==> src/rtl/dsp_pkg.sv <==
// ----------------------------------------------------------------------------
// dsp_pkg
// Shared definitions for the DSP opcode sequencer:
//   xsel_e  - X-mux select encoding (OPCODE_01)
//   zsel_e  - Z-mux select encoding (OPCODE_23)
//   op_e    - command opcode encoding (cmd_op)
//   state_e - sequencer FSM states
//   issue_zsel() - Z-mux select for one issued term of a command
// ----------------------------------------------------------------------------
package dsp_pkg;

    typedef enum logic [1:0] {
        XSEL_ZERO  = 2'd0,
        XSEL_PROD  = 2'd1,
        XSEL_PCOUT = 2'd2,
        XSEL_DAB   = 2'd3
    } xsel_e;

    typedef enum logic [1:0] {
        ZSEL_ZERO  = 2'd0,
        ZSEL_PCIN  = 2'd1,
        ZSEL_PCOUT = 2'd2,
        ZSEL_C     = 2'd3
    } zsel_e;

    typedef enum logic [1:0] {
        OP_MAC   = 2'd0,
        OP_MUL   = 2'd1,
        OP_CASC  = 2'd2,
        OP_CLEAR = 2'd3
    } op_e;

    typedef enum logic [1:0] {
        ST_IDLE  = 2'd0,
        ST_PRIME = 2'd1,
        ST_ISSUE = 2'd2,
        ST_DRAIN = 2'd3
    } state_e;

    // First term seeds the accumulator (zero, C or PCIN); later terms
    // accumulate onto PCOUT. MUL never accumulates.
    function automatic zsel_e issue_zsel(input op_e op, input logic first,
                                         input logic use_c);
        zsel_e z;
        z = ZSEL_ZERO;
        case (op)
            OP_MAC: begin
                if (!first)     z = ZSEL_PCOUT;
                else if (use_c) z = ZSEL_C;
                else            z = ZSEL_ZERO;
            end
            OP_CASC: begin
                if (first) z = ZSEL_PCIN;
                else       z = ZSEL_PCOUT;
            end
            default: z = ZSEL_ZERO;
        endcase
        return z;
    endfunction

endpackage

==> src/rtl/dsp_term_cnt.sv <==
// ----------------------------------------------------------------------------
// dsp_term_cnt
// Term counter for the opcode sequencer.
//   clk_i   - clock
//   rst_n_i - asynchronous active-low reset (count -> 0)
//   load_i  - clear count to 0 (has priority over en_i)
//   en_i    - increment count
//   last_i  - index of the final term (N-1)
//   cnt_o   - current term index
//   tc_o    - terminal count: cnt_o == last_i
// ----------------------------------------------------------------------------
module dsp_term_cnt #(
    parameter int unsigned LEN_W = 8
) (
    input  logic             clk_i,
    input  logic             rst_n_i,
    input  logic             load_i,
    input  logic             en_i,
    input  logic [LEN_W-1:0] last_i,
    output logic [LEN_W-1:0] cnt_o,
    output logic             tc_o
);

    logic [LEN_W-1:0] cnt_q;

    always_ff @(posedge clk_i or negedge rst_n_i) begin
        if (!rst_n_i) begin
            cnt_q <= '0;
        end else if (load_i) begin
            cnt_q <= '0;
        end else if (en_i) begin
            cnt_q <= cnt_q + LEN_W'(1);
        end
    end

    assign cnt_o = cnt_q;
    assign tc_o  = (cnt_q == last_i);

endmodule

==> src/rtl/dsp_opcode_seq.sv <==
// ----------------------------------------------------------------------------
// dsp_opcode_seq
// Sequences DSP-slice X/Z mux opcodes and multiplier enable for MAC, MUL,
// CASC and CLEAR commands of N terms.
//   CLK, RST_N          - clock, asynchronous active-low reset
//   abort               - (only with `OPSEQ_ABORT_EN) cancel current command
//   cmd_valid/cmd_ready - command handshake; ready only in IDLE
//   cmd_op/cmd_len      - opcode and term count N
//   cmd_use_c           - MAC: seed accumulator from C
//   OPCODE_01/OPCODE_23 - X / Z mux selects
//   CE_M                - multiplier clock enable
//   busy                - sequencer not idle
//   p_valid, done       - P holds a result / command complete pulse
//   term_cnt            - index of the term being issued
// Build option: define OPSEQ_ABORT_EN to add the abort input.
// ----------------------------------------------------------------------------
module dsp_opcode_seq
    import dsp_pkg::*;
#(
    parameter int unsigned MUL_LAT = 1,
    parameter int unsigned LEN_W   = 8
) (
    input  logic             CLK,
    input  logic             RST_N,
`ifdef OPSEQ_ABORT_EN
    input  logic             abort,
`endif
    input  logic             cmd_valid,
    output logic             cmd_ready,
    input  logic [1:0]       cmd_op,
    input  logic [LEN_W-1:0] cmd_len,
    input  logic             cmd_use_c,
    output logic [1:0]       OPCODE_01,
    output logic [1:0]       OPCODE_23,
    output logic             CE_M,
    output logic             busy,
    output logic             p_valid,
    output logic             done,
    output logic [LEN_W-1:0] term_cnt
);

    state_e           state_q;
    op_e              op_q;
    logic [LEN_W-1:0] len_q;
    logic             use_c_q;
    logic [1:0]       prime_q;
    xsel_e            x_q;
    zsel_e            z_q;
    logic             ce_q;
    logic             pv_q;
    logic             done_q;

    logic             accept;
    logic             kill;
    logic             cnt_en;
    logic             cnt_tc;

    assign cmd_ready = (state_q == ST_IDLE);
    assign busy      = !cmd_ready;
    assign accept    = cmd_valid && cmd_ready;

`ifdef OPSEQ_ABORT_EN
    assign kill = abort && (state_q != ST_IDLE);
`else
    assign kill = 1'b0;
`endif

    // Counter clears on accept so PRIME shows 0; it stops on the last term
    // so term_cnt holds N-1 through DRAIN and IDLE.
    assign cnt_en = (state_q == ST_ISSUE) && !cnt_tc && !kill;

    dsp_term_cnt #(
        .LEN_W (LEN_W)
    ) u_term_cnt (
        .clk_i   (CLK),
        .rst_n_i (RST_N),
        .load_i  (accept),
        .en_i    (cnt_en),
        .last_i  (len_q - LEN_W'(1)),
        .cnt_o   (term_cnt),
        .tc_o    (cnt_tc)
    );

    // Outputs are registered for the state being entered; abort gates them
    // combinationally so the cancelled cycle is already quiet.
    always_ff @(posedge CLK or negedge RST_N) begin
        if (!RST_N) begin
            state_q <= ST_IDLE;
            op_q    <= OP_MAC;
            len_q   <= '0;
            use_c_q <= 1'b0;
            prime_q <= '0;
            x_q     <= XSEL_ZERO;
            z_q     <= ZSEL_ZERO;
            ce_q    <= 1'b0;
            pv_q    <= 1'b0;
            done_q  <= 1'b0;
        end else begin
            x_q    <= XSEL_ZERO;
            z_q    <= ZSEL_ZERO;
            ce_q   <= 1'b0;
            pv_q   <= 1'b0;
            done_q <= 1'b0;
            if (kill) begin
                state_q <= ST_IDLE;
            end else begin
                case (state_q)
                    ST_IDLE: begin
                        if (accept) begin
                            op_q    <= op_e'(cmd_op);
                            len_q   <= cmd_len;
                            use_c_q <= cmd_use_c;
                            prime_q <= '0;
                            if (op_e'(cmd_op) == OP_CLEAR || cmd_len == '0) begin
                                state_q <= ST_DRAIN;
                                pv_q    <= 1'b1;
                                done_q  <= 1'b1;
                            end else begin
                                state_q <= ST_PRIME;
                                ce_q    <= 1'b1;
                            end
                        end
                    end
                    ST_PRIME: begin
                        ce_q <= 1'b1;
                        if (prime_q == 2'(MUL_LAT - 1)) begin
                            state_q <= ST_ISSUE;
                            x_q     <= XSEL_PROD;
                            z_q     <= issue_zsel(op_q, 1'b1, use_c_q);
                        end else begin
                            prime_q <= prime_q + 2'd1;
                        end
                    end
                    ST_ISSUE: begin
                        if (cnt_tc) begin
                            state_q <= ST_DRAIN;
                            pv_q    <= 1'b1;
                            done_q  <= 1'b1;
                        end else begin
                            ce_q <= 1'b1;
                            x_q  <= XSEL_PROD;
                            z_q  <= issue_zsel(op_q, 1'b0, use_c_q);
                            pv_q <= (op_q == OP_MUL);
                        end
                    end
                    ST_DRAIN: state_q <= ST_IDLE;
                    default:  state_q <= ST_IDLE;
                endcase
            end
        end
    end

    assign OPCODE_01 = kill ? 2'b00 : x_q;
    assign OPCODE_23 = kill ? 2'b00 : z_q;
    assign CE_M      = ce_q && !kill;
    assign p_valid   = pv_q && !kill;
    assign done      = done_q && !kill;

endmodule

==> config.mk <==
export PLATFORM = ihp-sg13g2
export DESIGN_NAME = dsp_opcode_seq
export DESIGN_NICKNAME = d
export VERILOG_FILES = /design/src/rtl/dsp_pkg.sv /design/src/rtl/dsp_term_cnt.sv /design/src/rtl/dsp_opcode_seq.sv
export SDC_FILE = /design/constraint.sdc
export NUM_CORES = 1
export LEC_CHECK = 0
export BUFFER_PORTS_ARGS = -buffer_cell sg13g2_buf_2
export CAP_MARGIN = 20
export CORE_ASPECT_RATIO = 0.75
export CORE_MARGIN = 25
export CORE_UTILIZATION = 23
export CTS_BUF_LIST = sg13g2_buf_4 sg13g2_buf_8
export CTS_CLUSTER_DIAMETER = 80
export CTS_CLUSTER_SIZE = 5
export DETAILED_ROUTE_END_ITERATION = 10
export SLEW_MARGIN = 10
export SYNTH_ARGS = -nofsm -noshare
export SYNTH_HDL_FRONTEND = slang
export SYNTH_SLANG_ARGS = --single-unit
==> constraint.sdc <==
create_clock -name CLK -period 1.3 [get_ports CLK]
set_input_delay 0.13 -clock CLK [delete_from_list [all_inputs] [get_ports CLK]]
set_output_delay 0.13 -clock CLK [all_outputs]
set_load 0.005 [all_outputs]
==> flow_summary_export.csv, run 1 <==
group,metric,value,unit
clock_tree,cts_tree,"done",
final_layout,final_util,29.18,%
timing,worst_pin_slew,0.3060,ns
place,routabilityCongestion,0.4907,
floorplan,dieHeight,146.7,um
yosys,synth-warning-count,1,
drt,drtIter0Drc,50,
floorplan,start_util,23.70,%
yosys,synth_compound_area_share,9.477,%
run_status,status,"complete, but fails checks",
setup_path,rr_worst_depth,6,
global_route,grt_pass1_wl,9.612,mm
clock_tree,cts_sinks,29,
setup_path,path_class,"flip-flop to flip-flop",
pwr,p_int,2.576,mW
setup_path,slowest_delay,0.29,ns
floorplan,row_count,25,
pwr,power_switching,1.055,mW
setup_path,r2r-start,"len_q[0]",
final_layout,syn2layout_area_growth,23.14,%
yosys,syn_nets,182,
final_layout,fin_cells,235,
drt,wl_per_cell,26.45,um
yosys,synth_comb_area_leader,"simple AND/OR/NAND/NOR gates",
timing,hold_ws,0.09892,ns
clock_tree,root_buffer,"buf_4",
timing,rsz0062_at_grt,"yes",
drt,first_pass_iters,4,
hold_path,whs_endpoint,"use_c_q",
clock_tree,numCtsBuffers,9,
pwr,p_sw_share,29.06,%
floorplan,core-area,12110,um2
floorplan,dieArea,26270,um2
clock_tree,clkTransAtPathRegs,0.04,ns
timing,finClkSkew,0.003371,ns
hold_path,worstHoldPathCells,2,
setup_path,path_cells,"or4_1, nor4_2, nor3_2, or4_1, mux2_1, nor3_2",
hold_path,hp-start,"cmd_use_c",
pwr,power.total,3.632,mW
floorplan,io_pins,31,
yosys,syn-cell-area,2870,um2
pwr,combPwrFrac,35.6,%
yosys,syn_avg_cell_area,17.09,um2
yosys,yosys.area_share.simple,24.72,%
timing,final-hold-violation-count,0,
timing,maxSlewViolCount,0,
final_layout,drive_above_1_share,28.51,%
timing,slew_headroom,87.80,%
drt,drc_errors,0,
setup_path,cp-startpoint,"len_q[0]",
timing,min_period_over_period,104.4,%
pwr,ir_drop,8356,uV
setup_path,cp-start-kind,"flip-flop",
run_status,violations,"negative setup slack",
global_route,grt_pass1_vias,1487,
timing,fin_crit,1.357,ns
drt,antenna_left,0,
yosys,synth_top_area_cell,"dfrbpq_1",
global_route,antenna_found_initial,0,
yosys,synthMuxAreaShare,9.545,%
setup_path,worst_r2r_endpoint,"u_term_cnt.cnt_o[1]",
drt,dr_total_vias,1437,
final_layout,nets,248,
setup_path,crit_fanout,5,
hold_path,hold_class,"input port to flip-flop",
setup_path,cp.arrival,1.45,ns
yosys,synth_top_flop_cell,"dfrbpq_1",
yosys,ys_seq_elements,29,
global_route,overflow,0,
floorplan,n_tap_cell,0,
timing,drv_fanout,0,
place,io_buffers,29,
setup_path,end_kind,"flip-flop",
timing,clock.fmax,737.0,MHz
global_route,grt_max_degree,9,
global_route,groute.usage.overall,3.375,%
drt,wl,6.216,mm
final_layout,diodes,0,
clock_tree,cts_htree_levels,3,
yosys,synth.most_common_cell,"dfrbpq_1",
pwr,p_per_area,1028,nW/um2
clock_tree,clock_path_buffers,2,
clock_tree,postCtsHoldBufs,0,
drt,viasPerCell,6.115,
yosys,seq_area_frac_synth,49.50,%
floorplan,die_w,179.0,um
setup_path,cp.required,1.39,ns
yosys,syn_inst,168,
yosys,synth_top_area_share,49.50,%
pwr,pwr-share-clk,13.2,%
setup_path,r2r_slack,-0.06,ns
yosys,netlist_top_cells_area,"dfrbpq_1 49%, mux2_1 8.9%, o21ai_1 4.7%, nand2_1 3.5%, nor2_1 3.0%",
pwr,seqPwrFrac,51.2,%
timing,setup_ws,-0.05685,ns
yosys,synth_common_cells,"29 x dfrbpq_1, 15 x o21ai_1, 14 x mux2_1, 14 x nand2_1, 13 x inv_1",
pwr,p_leak,548.4,nW
clock_tree,worstSkewPairLatency,0.22,ns
yosys,synth_xor_area_share,2.529,%
place,hpwlAfterDp,5.028,mm
timing,setup_tns,-0.2602,ns
place,dp_cells,221,
yosys,synth_cell_types,34,
timing,setup_viol,13,
setup_path,crit_slowest_cell,"or4_1",
job,max_cap_violations,0,
power by group through the flow:
stage | combinational (mW) | clock (mW) | sequential, mW
final | 1.29 | 0.478 | 1.86
after global routing | 1.44 | 0.532 | 1.90
after global placement | 1.22 | 0 | 1.85
after CTS | 1.26 | 0.490 | 1.86
after floorplan | 0.717 | 0 | 1.87
after detailed placement | 1.23 | 0 | 1.86
repair_timing:
action / CTS / global route
pin swaps: 6 / 8
setup buffers: 1 / 1
resized for setup: 8 / 8
endpoints found under the setup margin: 14 / 14
through the flow:
stage | cell area [um2] | setup WS (ns)
6_report | 3534 | -0.05685
5_1_grt | 3534 | -0.1162
3_3_place_gp | 3308 | -0.01088
4_1_cts | 3493 | -0.05561
3_5_place_dp | 3308 | -0.09855
2_1_floorplan | 2870 | 0.002854
registers in the layout, summed over array words and instances, names as in the netlist:
signal	flops
ce_q	1
done_q	1
len_q	8
op_q	2
prime_q	2
pv_q	1
state_q	2
u_term_cnt.cnt_o	8
use_c_q	1
x_q	1
z_q	2
metal layers:
metal	part of all wire (%)	vias to the layer above	GRT usage [%]	wire (um)
Metal5	0	-	0	0
Metal4	1.3	0	0	80
Metal3	52	20	6.119	3237
Metal2	47	669	7.484	2899
Metal1	-	748	-	-
cells in the final DEF (no fill, tap or decap), drive strengths merged, types with 2 or more instances in the layout:
master  count
a21oi       4
a221oi      3
a22oi       4
and2        4
and3        2
buf        68
dfrbpq     29
inv        16
mux2       15
nand2      15
nand2b      4
nand3       2
nand4       3
nor2       13
nor2b       6
nor3       10
nor4        7
o21ai      15
or2         3
or4         2
xnor2       3
xor2        2
cells by family (layout without fill, tap and decap cells):
family                    count (synthesis)  in the layout
AOI/OAI and AO/OA                        27             27
xor gates and xnor gates                  5              5
buffers and inverters                    17             84
DFF                                      29             29
muxes                                    15             15
other                                     1              1
and+or+nand+nor                          74             74
layout make-up:
cell class	count	area (um2)
clock buffers	9	130.6
fillers	828	8577
clock inverters	3	16.33
multi-input cells	121	1379
tie cells	1	7.258
flip-flops and latches	29	1428
repair buffers	59	502.6
inverters	13	70.76
how the worst max path moves through the flow:
stage	end	slack (ns)	cells past startpoint
4_1_cts	u_term_cnt.cnt_o[1]	-0.06	6
5_1_grt	u_term_cnt.cnt_o[1]	-0.12	6
3_3_place_gp	u_term_cnt.cnt_o[5]	-0.01	7
6_report	u_term_cnt.cnt_o[1]	-0.06	6
2_1_floorplan	u_term_cnt.cnt_o[6]	0.003	7
3_5_place_dp	u_term_cnt.cnt_o[1]	-0.1	6
worst max-delay path, delay by kind of cell, from the launching register on:
| family | cells | cell delay [ns] |
|---|---|---|
| mux | 1 | 0.16 |
| flops | 1 | 0.20 |
| simple gates | 5 | 0.87 |
Power figures use the tool's default switching activity.
==> inputs of run 2 (changes only) <==
--- a/config.mk
+++ b/config.mk
@@ -5,6 +5,7 @@
 export SDC_FILE = /design/constraint.sdc
 export NUM_CORES = 1
 export LEC_CHECK = 0
+export ABC_AREA = 1
 export BUFFER_PORTS_ARGS = -buffer_cell sg13g2_buf_2
 export CAP_MARGIN = 20
 export CORE_ASPECT_RATIO = 0.75
==> run 2 against run 1 <==
The run now ends clean. Via count fell by 8.7%. Power fell by 54%. Register-to-register slack improved by 0.07 ns. Critical endpoint is now u_term_cnt.cnt_o[4]. Highest routed layer unchanged. Synthesized cell count rose by 11%. Flip-flop and latch count did not move. Count of clock-buffer cells in the layout did not move. Final area fell by 4.4%. Clock power barely moved. Largest cell class unchanged. Fmax rose by 5.2%.
==> flow_summary_export.csv, run 2 <==
group,metric,value,unit
run_status,status,"complete, no violations",
final_layout,syn2layout_area_growth,19.82,%
floorplan,start_util,24.43,%
drt,drc_errors,0,
clock_tree,cts_sinks,29,
yosys,syn-cell-area,2820,um2
final_layout,stdcell_area,3378,um2
floorplan,dieArea,25950,um2
place,hpwlAfterDp,4.565,mm
yosys,syn_inst,186,
timing,final-hold-violation-count,0,
setup_path,path_buf_inv,1,
clock_tree,clock_path_buffers,2,
setup_path,critical_path.top_delay_family,"simple AND/OR/NAND/NOR gates",
timing,fin_crit,1.290,ns
yosys,synth_top_area_cell,"dfrbpq_1",
setup_path,slowest_delay,0.19,ns
clock_tree,worstSkewPairLatency,0.22,ns
setup_path,cp.arrival,1.39,ns
place,placed_area,3168,um2
final_layout,diodes,0,
timing,slew_headroom,89.94,%
final_layout,drive_above_1_share,21.14,%
yosys,synth_top_flop_cell,"dfrbpq_1",
drt,first_pass_iters,4,
drt,dr_total_vias,1312,
clock_tree,numCtsBuffers,9,
global_route,grt_max_degree,9,
setup_path,cp.required,1.40,ns
floorplan,row_count,24,
yosys,syn_nets,200,
drt,antenna_left,0,
timing,finClkSkew,0.003980,ns
final_layout,final_common_cell,"nand2_1",
floorplan,die_w,177.9,um
timing,worst_pin_slew,0.2522,ns
pwr,p_leak,517.5,nW
global_route,groute.usage.overall,3.147,%
global_route,grt_pass1_wl,8.726,mm
setup_path,crit_slowest_cell,"dfrbpq_2",
final_layout,final_util,29.28,%
setup_path,end_kind,"flip-flop",
place,routabilityCongestion,0.4818,
drt,route.metal4.wl,42,um
clock_tree,root_buffer,"buf_4",
drt,wl_metal3,2.844,mm
timing,maxSlewViolCount,0,
floorplan,core-area,11540,um2
drt,wl_per_cell,22.50,um
floorplan,io_pins,31,
setup_path,crit_fanout,8,
floorplan,dieHeight,145.9,um
job,max_cap_violations,0,
timing,min_period_over_period,99.21,%
timing,rsz0062_at_grt,"yes",
drt,wl_metal2,2.649,mm
timing,setup_viol,0,
clock_tree,clkTransAtPathRegs,0.04,ns
yosys,netlist_top_cells_area,"dfrbpq_1 50%, nand2_1 9.8%, nand3_1 7.1%, nor2_1 5.4%, xnor2_1 4.6%",
timing,hold_ws,0.09184,ns
clock_tree,cts_htree_levels,3,
clock_tree,postCtsHoldBufs,0,
yosys,synth_top_area_share,50.39,%
final_layout,nets,259,
pwr,p_per_area,490.2,nW/um2
yosys,synth_common_cells,"38 x nand2_1, 29 x dfrbpq_1, 22 x nand3_1",
drt,viasPerCell,5.333,
setup_path,path_cells,"nor2_2, nand3_1, nor2_2, nand3b_1, nand2_1, nor2_1, nor2_2, nand2_2, nand2_2, buf_8, nand3_1, nand2_1",
setup_path,cp-start-kind,"flip-flop",
clock_tree,cts_tree,"done",
yosys,syn_avg_cell_area,15.16,um2
final_layout,final_cell_mix,"37 x nand2_1, 30 x buf_2, 28 x dfrbpq_1, 22 x inv_1, 22 x nand3_1",
drt,wl,5.536,mm
yosys,synth-warning-count,1,
yosys,synth_cell_types,23,
hold_path,hold_class,"input port to flip-flop",
yosys,synth.most_common_cell,"nand2_1",
yosys,ys_seq_elements,29,
pwr,ir_drop,5321,uV
drt,drtIter0Drc,77,
global_route,grt_pass1_vias,1477,
setup_path,path_class,"flip-flop to flip-flop",
place,io_buffers,29,
setup_path,path_common_cell,"nor2_2",
timing,clock.fmax,775.3,MHz
global_route,antenna_found_initial,0,
floorplan,n_tap_cell,0,
global_route,overflow,0,
yosys,seq_area_frac_synth,50.39,%
timing,drv_fanout,0,
[run 2: cell types whose count changed after synthesis, moves of 4 or more]
cell      change
a21oi_1       +8
and2_1        -4
inv_1         +6
mux2_1       -10
nand2_1      +24
nand2b_1      -4
nand3_1      +20
nor2_1        +9
nor2b_1       -5
nor3_1        -6
o21ai_1       -9
xnor2_1       +6
[run 2: layout make-up]
type,count,area [um2]
Clock buffer,9,130.6
Clock inverter,3,16.33
Fill cell,814,8161
Inverter,21,117.9
Multi-Input combinational cell,130,1205
Sequential cell,29,1422
Tie cell,1,7.258
Timing Repair Buffer,53,479.0
[run 2: layer usage]
layer | part of all wire, % | global-route usage (%)
Metal5 | 0 | 0
Metal4 | 0.76 | 0
Metal3 | 51 | 5.952
Metal2 | 48 | 6.674
[run 2: what timing repair did]
item / 4_1_cts / 5_1_grt
pin swaps: 1 / 6
setup buffers: 1 / 3
endpoints found under the setup margin: 1 / 14
resized for setup: 1 / 5
[run 2: worst paths after layout]
path / from / end / slack (ns) / cells after the start
min in group asynchronous: RST_N / state_q[0] / 0.13 / 1
min reg2reg: prime_q[0] / prime_q[1] / 0.29 / 2
max in group asynchronous: RST_N / u_term_cnt.cnt_o[5] / 0.86 / 2
min: cmd_len[2] / len_q[2] / 0.09 / 3
max: len_q[1] / u_term_cnt.cnt_o[4] / 0.01 / 12
max reg2reg: len_q[1] / u_term_cnt.cnt_o[4] / 0.01 / 12
[run 2: kinds of logic (layout without fill, tap and decap cells)]
| group | Yosys count | in the layout | share of synthesized area (%) |
|---|---|---|---|
| and+or+nand+nor | 95 | 95 | 27.54 |
| DFF | 29 | 29 | 50.39 |
| buffers and inverters | 26 | 86 | 6.886 |
| AOI/OAI and AO/OA | 19 | 19 | 6.176 |
| xor gates and xnor gates | 12 | 12 | 6.178 |
| muxes | 4 | 4 | 2.574 |
| other | 1 | 1 | 0.2574 |
[run 2: power breakdown]
group	switching, mW	internal (mW)	total (mW)
Combinational	0.0196	0.0126	0.0322
Clock	0.221	0.259	0.481
Sequential	0	1.14	1.14
[run 2: stage by stage]
| stage | std cells | TNS (ns) | setup WS [ns] | total power [mW] |
|---|---|---|---|---|
| after CTS | 243 | 0 | 0.002232 | 1.672 |
| after global routing | 246 | -0.9670 | -0.1132 | 1.713 |
| final | 246 | 0 | 0.01024 | 1.656 |
| after global placement | 230 | 0 | 0.03377 | 1.187 |
| after floorplan | 186 | 0 | 0.08123 | 1.158 |
| after detailed placement | 230 | 0 | 0.002925 | 1.187 |
[run 2: tightest hold or removal path: stages]
cell and delay (ns):
buf_2 0.06, nor2_1 0.06, a21oi_1 0.03
==> inputs of run 3 (changes only) <==
--- a/config.mk
+++ b/config.mk
@@ -8,8 +8,8 @@
 export ABC_AREA = 1
 export BUFFER_PORTS_ARGS = -buffer_cell sg13g2_buf_2
 export CAP_MARGIN = 20
-export CORE_ASPECT_RATIO = 0.75
-export CORE_MARGIN = 25
+export CORE_ASPECT_RATIO = 1.4
+export CORE_MARGIN = 22
 export CORE_UTILIZATION = 23
 export CTS_BUF_LIST = sg13g2_buf_4 sg13g2_buf_8
 export CTS_CLUSTER_DIAMETER = 80
==> run 3 against run 2 <==
Non-clock buffer count shrank 1. Sequential share of layout area grew 0.40 points. Final area shrank 0.81%. Sequential power is essentially flat. Largest power group unchanged.
==> flow_summary_export.csv, run 3 (same netlist as run 2, synthesis figures left out) <==
group,metric,value,unit
clock_tree,worstSkewPairLatency,0.22,ns
setup_path,r2r-start,"len_q[1]",
place,hpwlAfterDp,4.462,mm
setup_path,worst_r2r_endpoint,"u_term_cnt.cnt_o[5]",
drt,drtIter0Drc,61,
drt,wl_per_cell,22.87,um
global_route,antenna_found_initial,0,
drt,viasPerCell,5.396,
global_route,grt_max_degree,9,
setup_path,crit_fanout,8,
place,routabilityCongestion,0.4950,
global_route,overflow,0,
final_layout,final_util,28.00,%
floorplan,io_pins,31,
setup_path,end_kind,"flip-flop",
clock_tree,cts_tree,"done",
floorplan,core-area,11970,um2
timing,setup_viol,0,
final_layout,diodes,0,
clock_tree,clkTransAtPathRegs,0.04,ns
place,pre_cts_ws,-0.0009251,ns
floorplan,row_count,34,
setup_path,path_common_cell,"nor2_2",
clock_tree,root_buffer,"buf_4",
timing,rsz0062_at_grt,"yes",
final_layout,drive_above_1_share,21.22,%
setup_path,path_cells,"nor2_2, nand3_1, nor2_2, nand3b_1, nand2_1, nor2_1, nor2_2, nand2_2, nand2_2, buf_8, nand3_1, nand2_1",
setup_path,crit_slowest_cell,"dfrbpq_2",
setup_path,r2r_slack,0.01,ns
timing,drv_fanout,0,
setup_path,cp.arrival,1.38,ns
place,placed_area,3141,um2
global_route,grt_pass1_wl,8.812,mm
hold_path,hold_class,"input port to flip-flop",
hold_path,whs_endpoint,"len_q[2]",
timing,slew_headroom,90.77,%
clock_tree,cts_htree_levels,3,
global_route,grt.metal3_usage,4.920,%
global_route,groute.layer.metal4.usage,0,%
pwr,ir_drop,8005,uV
timing,setup_ws,0.01479,ns
global_route,grt_pass1_vias,1383,
setup_path,path_class,"flip-flop to flip-flop",
clock_tree,clock_path_buffers,2,
drt,wl,5.602,mm
clock_tree,numCtsBuffers,9,
setup_path,cp-start-kind,"flip-flop",
drt,dr_total_vias,1322,
place,io_buffers,29,
clock_tree,cts_sinks,29,
floorplan,start_util,23.56,%
floorplan,dieArea,24080,um2
floorplan,n_tap_cell,0,
global_route,groute.usage.overall,3.469,%
timing,fin_crit,1.285,ns
floorplan,dieHeight,175.0,um
final_layout,final_common_cell,"nand2_1",
drt,wl_metal2,3.246,mm
timing,final-hold-violation-count,0,
setup_path,path_buf_inv,1,
global_route,gr-usage-metal2,9.570,%
pwr,power.total,1.652,mW
final_layout,nets,258,
drt,antenna_left,0,
timing,finClkSkew,0.006267,ns
run_status,status,"complete, no violations",
hold_path,hp-start,"cmd_len[2]",
hold_path,worstHoldPathCells,3,
setup_path,critical_path.top_delay_family,"simple AND/OR/NAND/NOR gates",
job,max_cap_violations,0,
final_layout,stdcell_area,3351,um2
drt,drc_errors,0,
timing,maxSlewViolCount,0,
final_layout,final_cell_mix,"37 x nand2_1, 31 x buf_2, 27 x dfrbpq_1, 22 x inv_1, 22 x nand3_1",
drt,wl_metal3,2.200,mm
floorplan,die_w,137.6,um
timing,setup_tns,0,ns
timing,clock.fmax,778.1,MHz
setup_path,cp.required,1.40,ns
pwr,p_per_area,493.1,nW/um2
pwr,p_leak,547.7,nW
final_layout,syn2layout_area_growth,18.85,%
drt,route.metal4.wl,154,um
setup_path,rr_worst_depth,12,
global_route,busiest_layer,"Metal2",
timing,worst_pin_slew,0.2314,ns
drt,first_pass_iters,4,
setup_path,slowest_delay,0.19,ns
timing,min_period_over_period,98.86,%
-- run 3: cell types whose count changed in the layout (fill, tap and decap cells not counted), sizes merged --
cell / change
buf: -1
-- run 3: worst max-delay path by stage --
stage,from,to,slack [ns],cells past startpoint
floorplan,len_q[1],u_term_cnt.cnt_o[4],0.08,12
global placement,len_q[0],ce_q,0.03,11
detailed placement,len_q[0],u_term_cnt.cnt_o[5],-0.0009,12
CTS,len_q[0],u_term_cnt.cnt_o[0],0.01,12
global route,len_q[1],u_term_cnt.cnt_o[2],-0.1,12
finish,len_q[1],u_term_cnt.cnt_o[5],0.01,12
-- run 3: through the flow --
stage	hold slack, ns	std cells
6_report	0.09746	245
5_1_grt	0.08208	245
4_1_cts	0.08390	241
3_5_place_dp	0.2885	226
3_3_place_gp	0.2939	226
2_1_floorplan	0.2270	186
-- run 3: area by class of cell --
cell class,instances,area [um2]
clock buffers,9,130.6
clock inverters,3,16.33
inverters,21,117.9
repair buffers,52,450.0
flip-flops and latches,29,1424
tie cells,1,7.258
fillers,838,8617
multi-input cells,130,1205
-- run 3: power breakdown --
part / total [mW] / switching [mW] / internal, mW
Clock: 0.477 / 0.217 / 0.259
Combinational: 0.0320 / 0.0194 / 0.0126
Sequential: 1.14 / 0 / 1.14
Total: 1.65 / 0.237 / 1.42
-- run 3: worst reg2reg max path, stage by stage, from the launching register on --
cell	delay [ns]
dfrbpq_2	0.19
nor2_2	0.08
nand3_1	0.17
nor2_2	0.11
nand3b_1	0.12
nand2_1	0.05
nor2_1	0.04
nor2_2	0.06
nand2_2	0.08
nand2_2	0.06
buf_8	0.09
nand3_1	0.07
nand2_1	0.04
-- run 3: repair_timing --
| item | CTS | global route |
|---|---|---|
| hold buffers | 0 | 0 |
| gates resized for setup | 1 | 4 |
| pin swaps | 2 | 5 |
| hold endpoints to repair | 0 | 0 |
| setup buffers | 3 | 4 |
| endpoints found under the setup margin | 7 | 13 |
-- run 3: layer usage --
layer,vias up,part of all wire [%]
Metal5,-,0
Metal1,742,-
Metal3,25,39
Metal2,555,58
Metal4,0,2.7
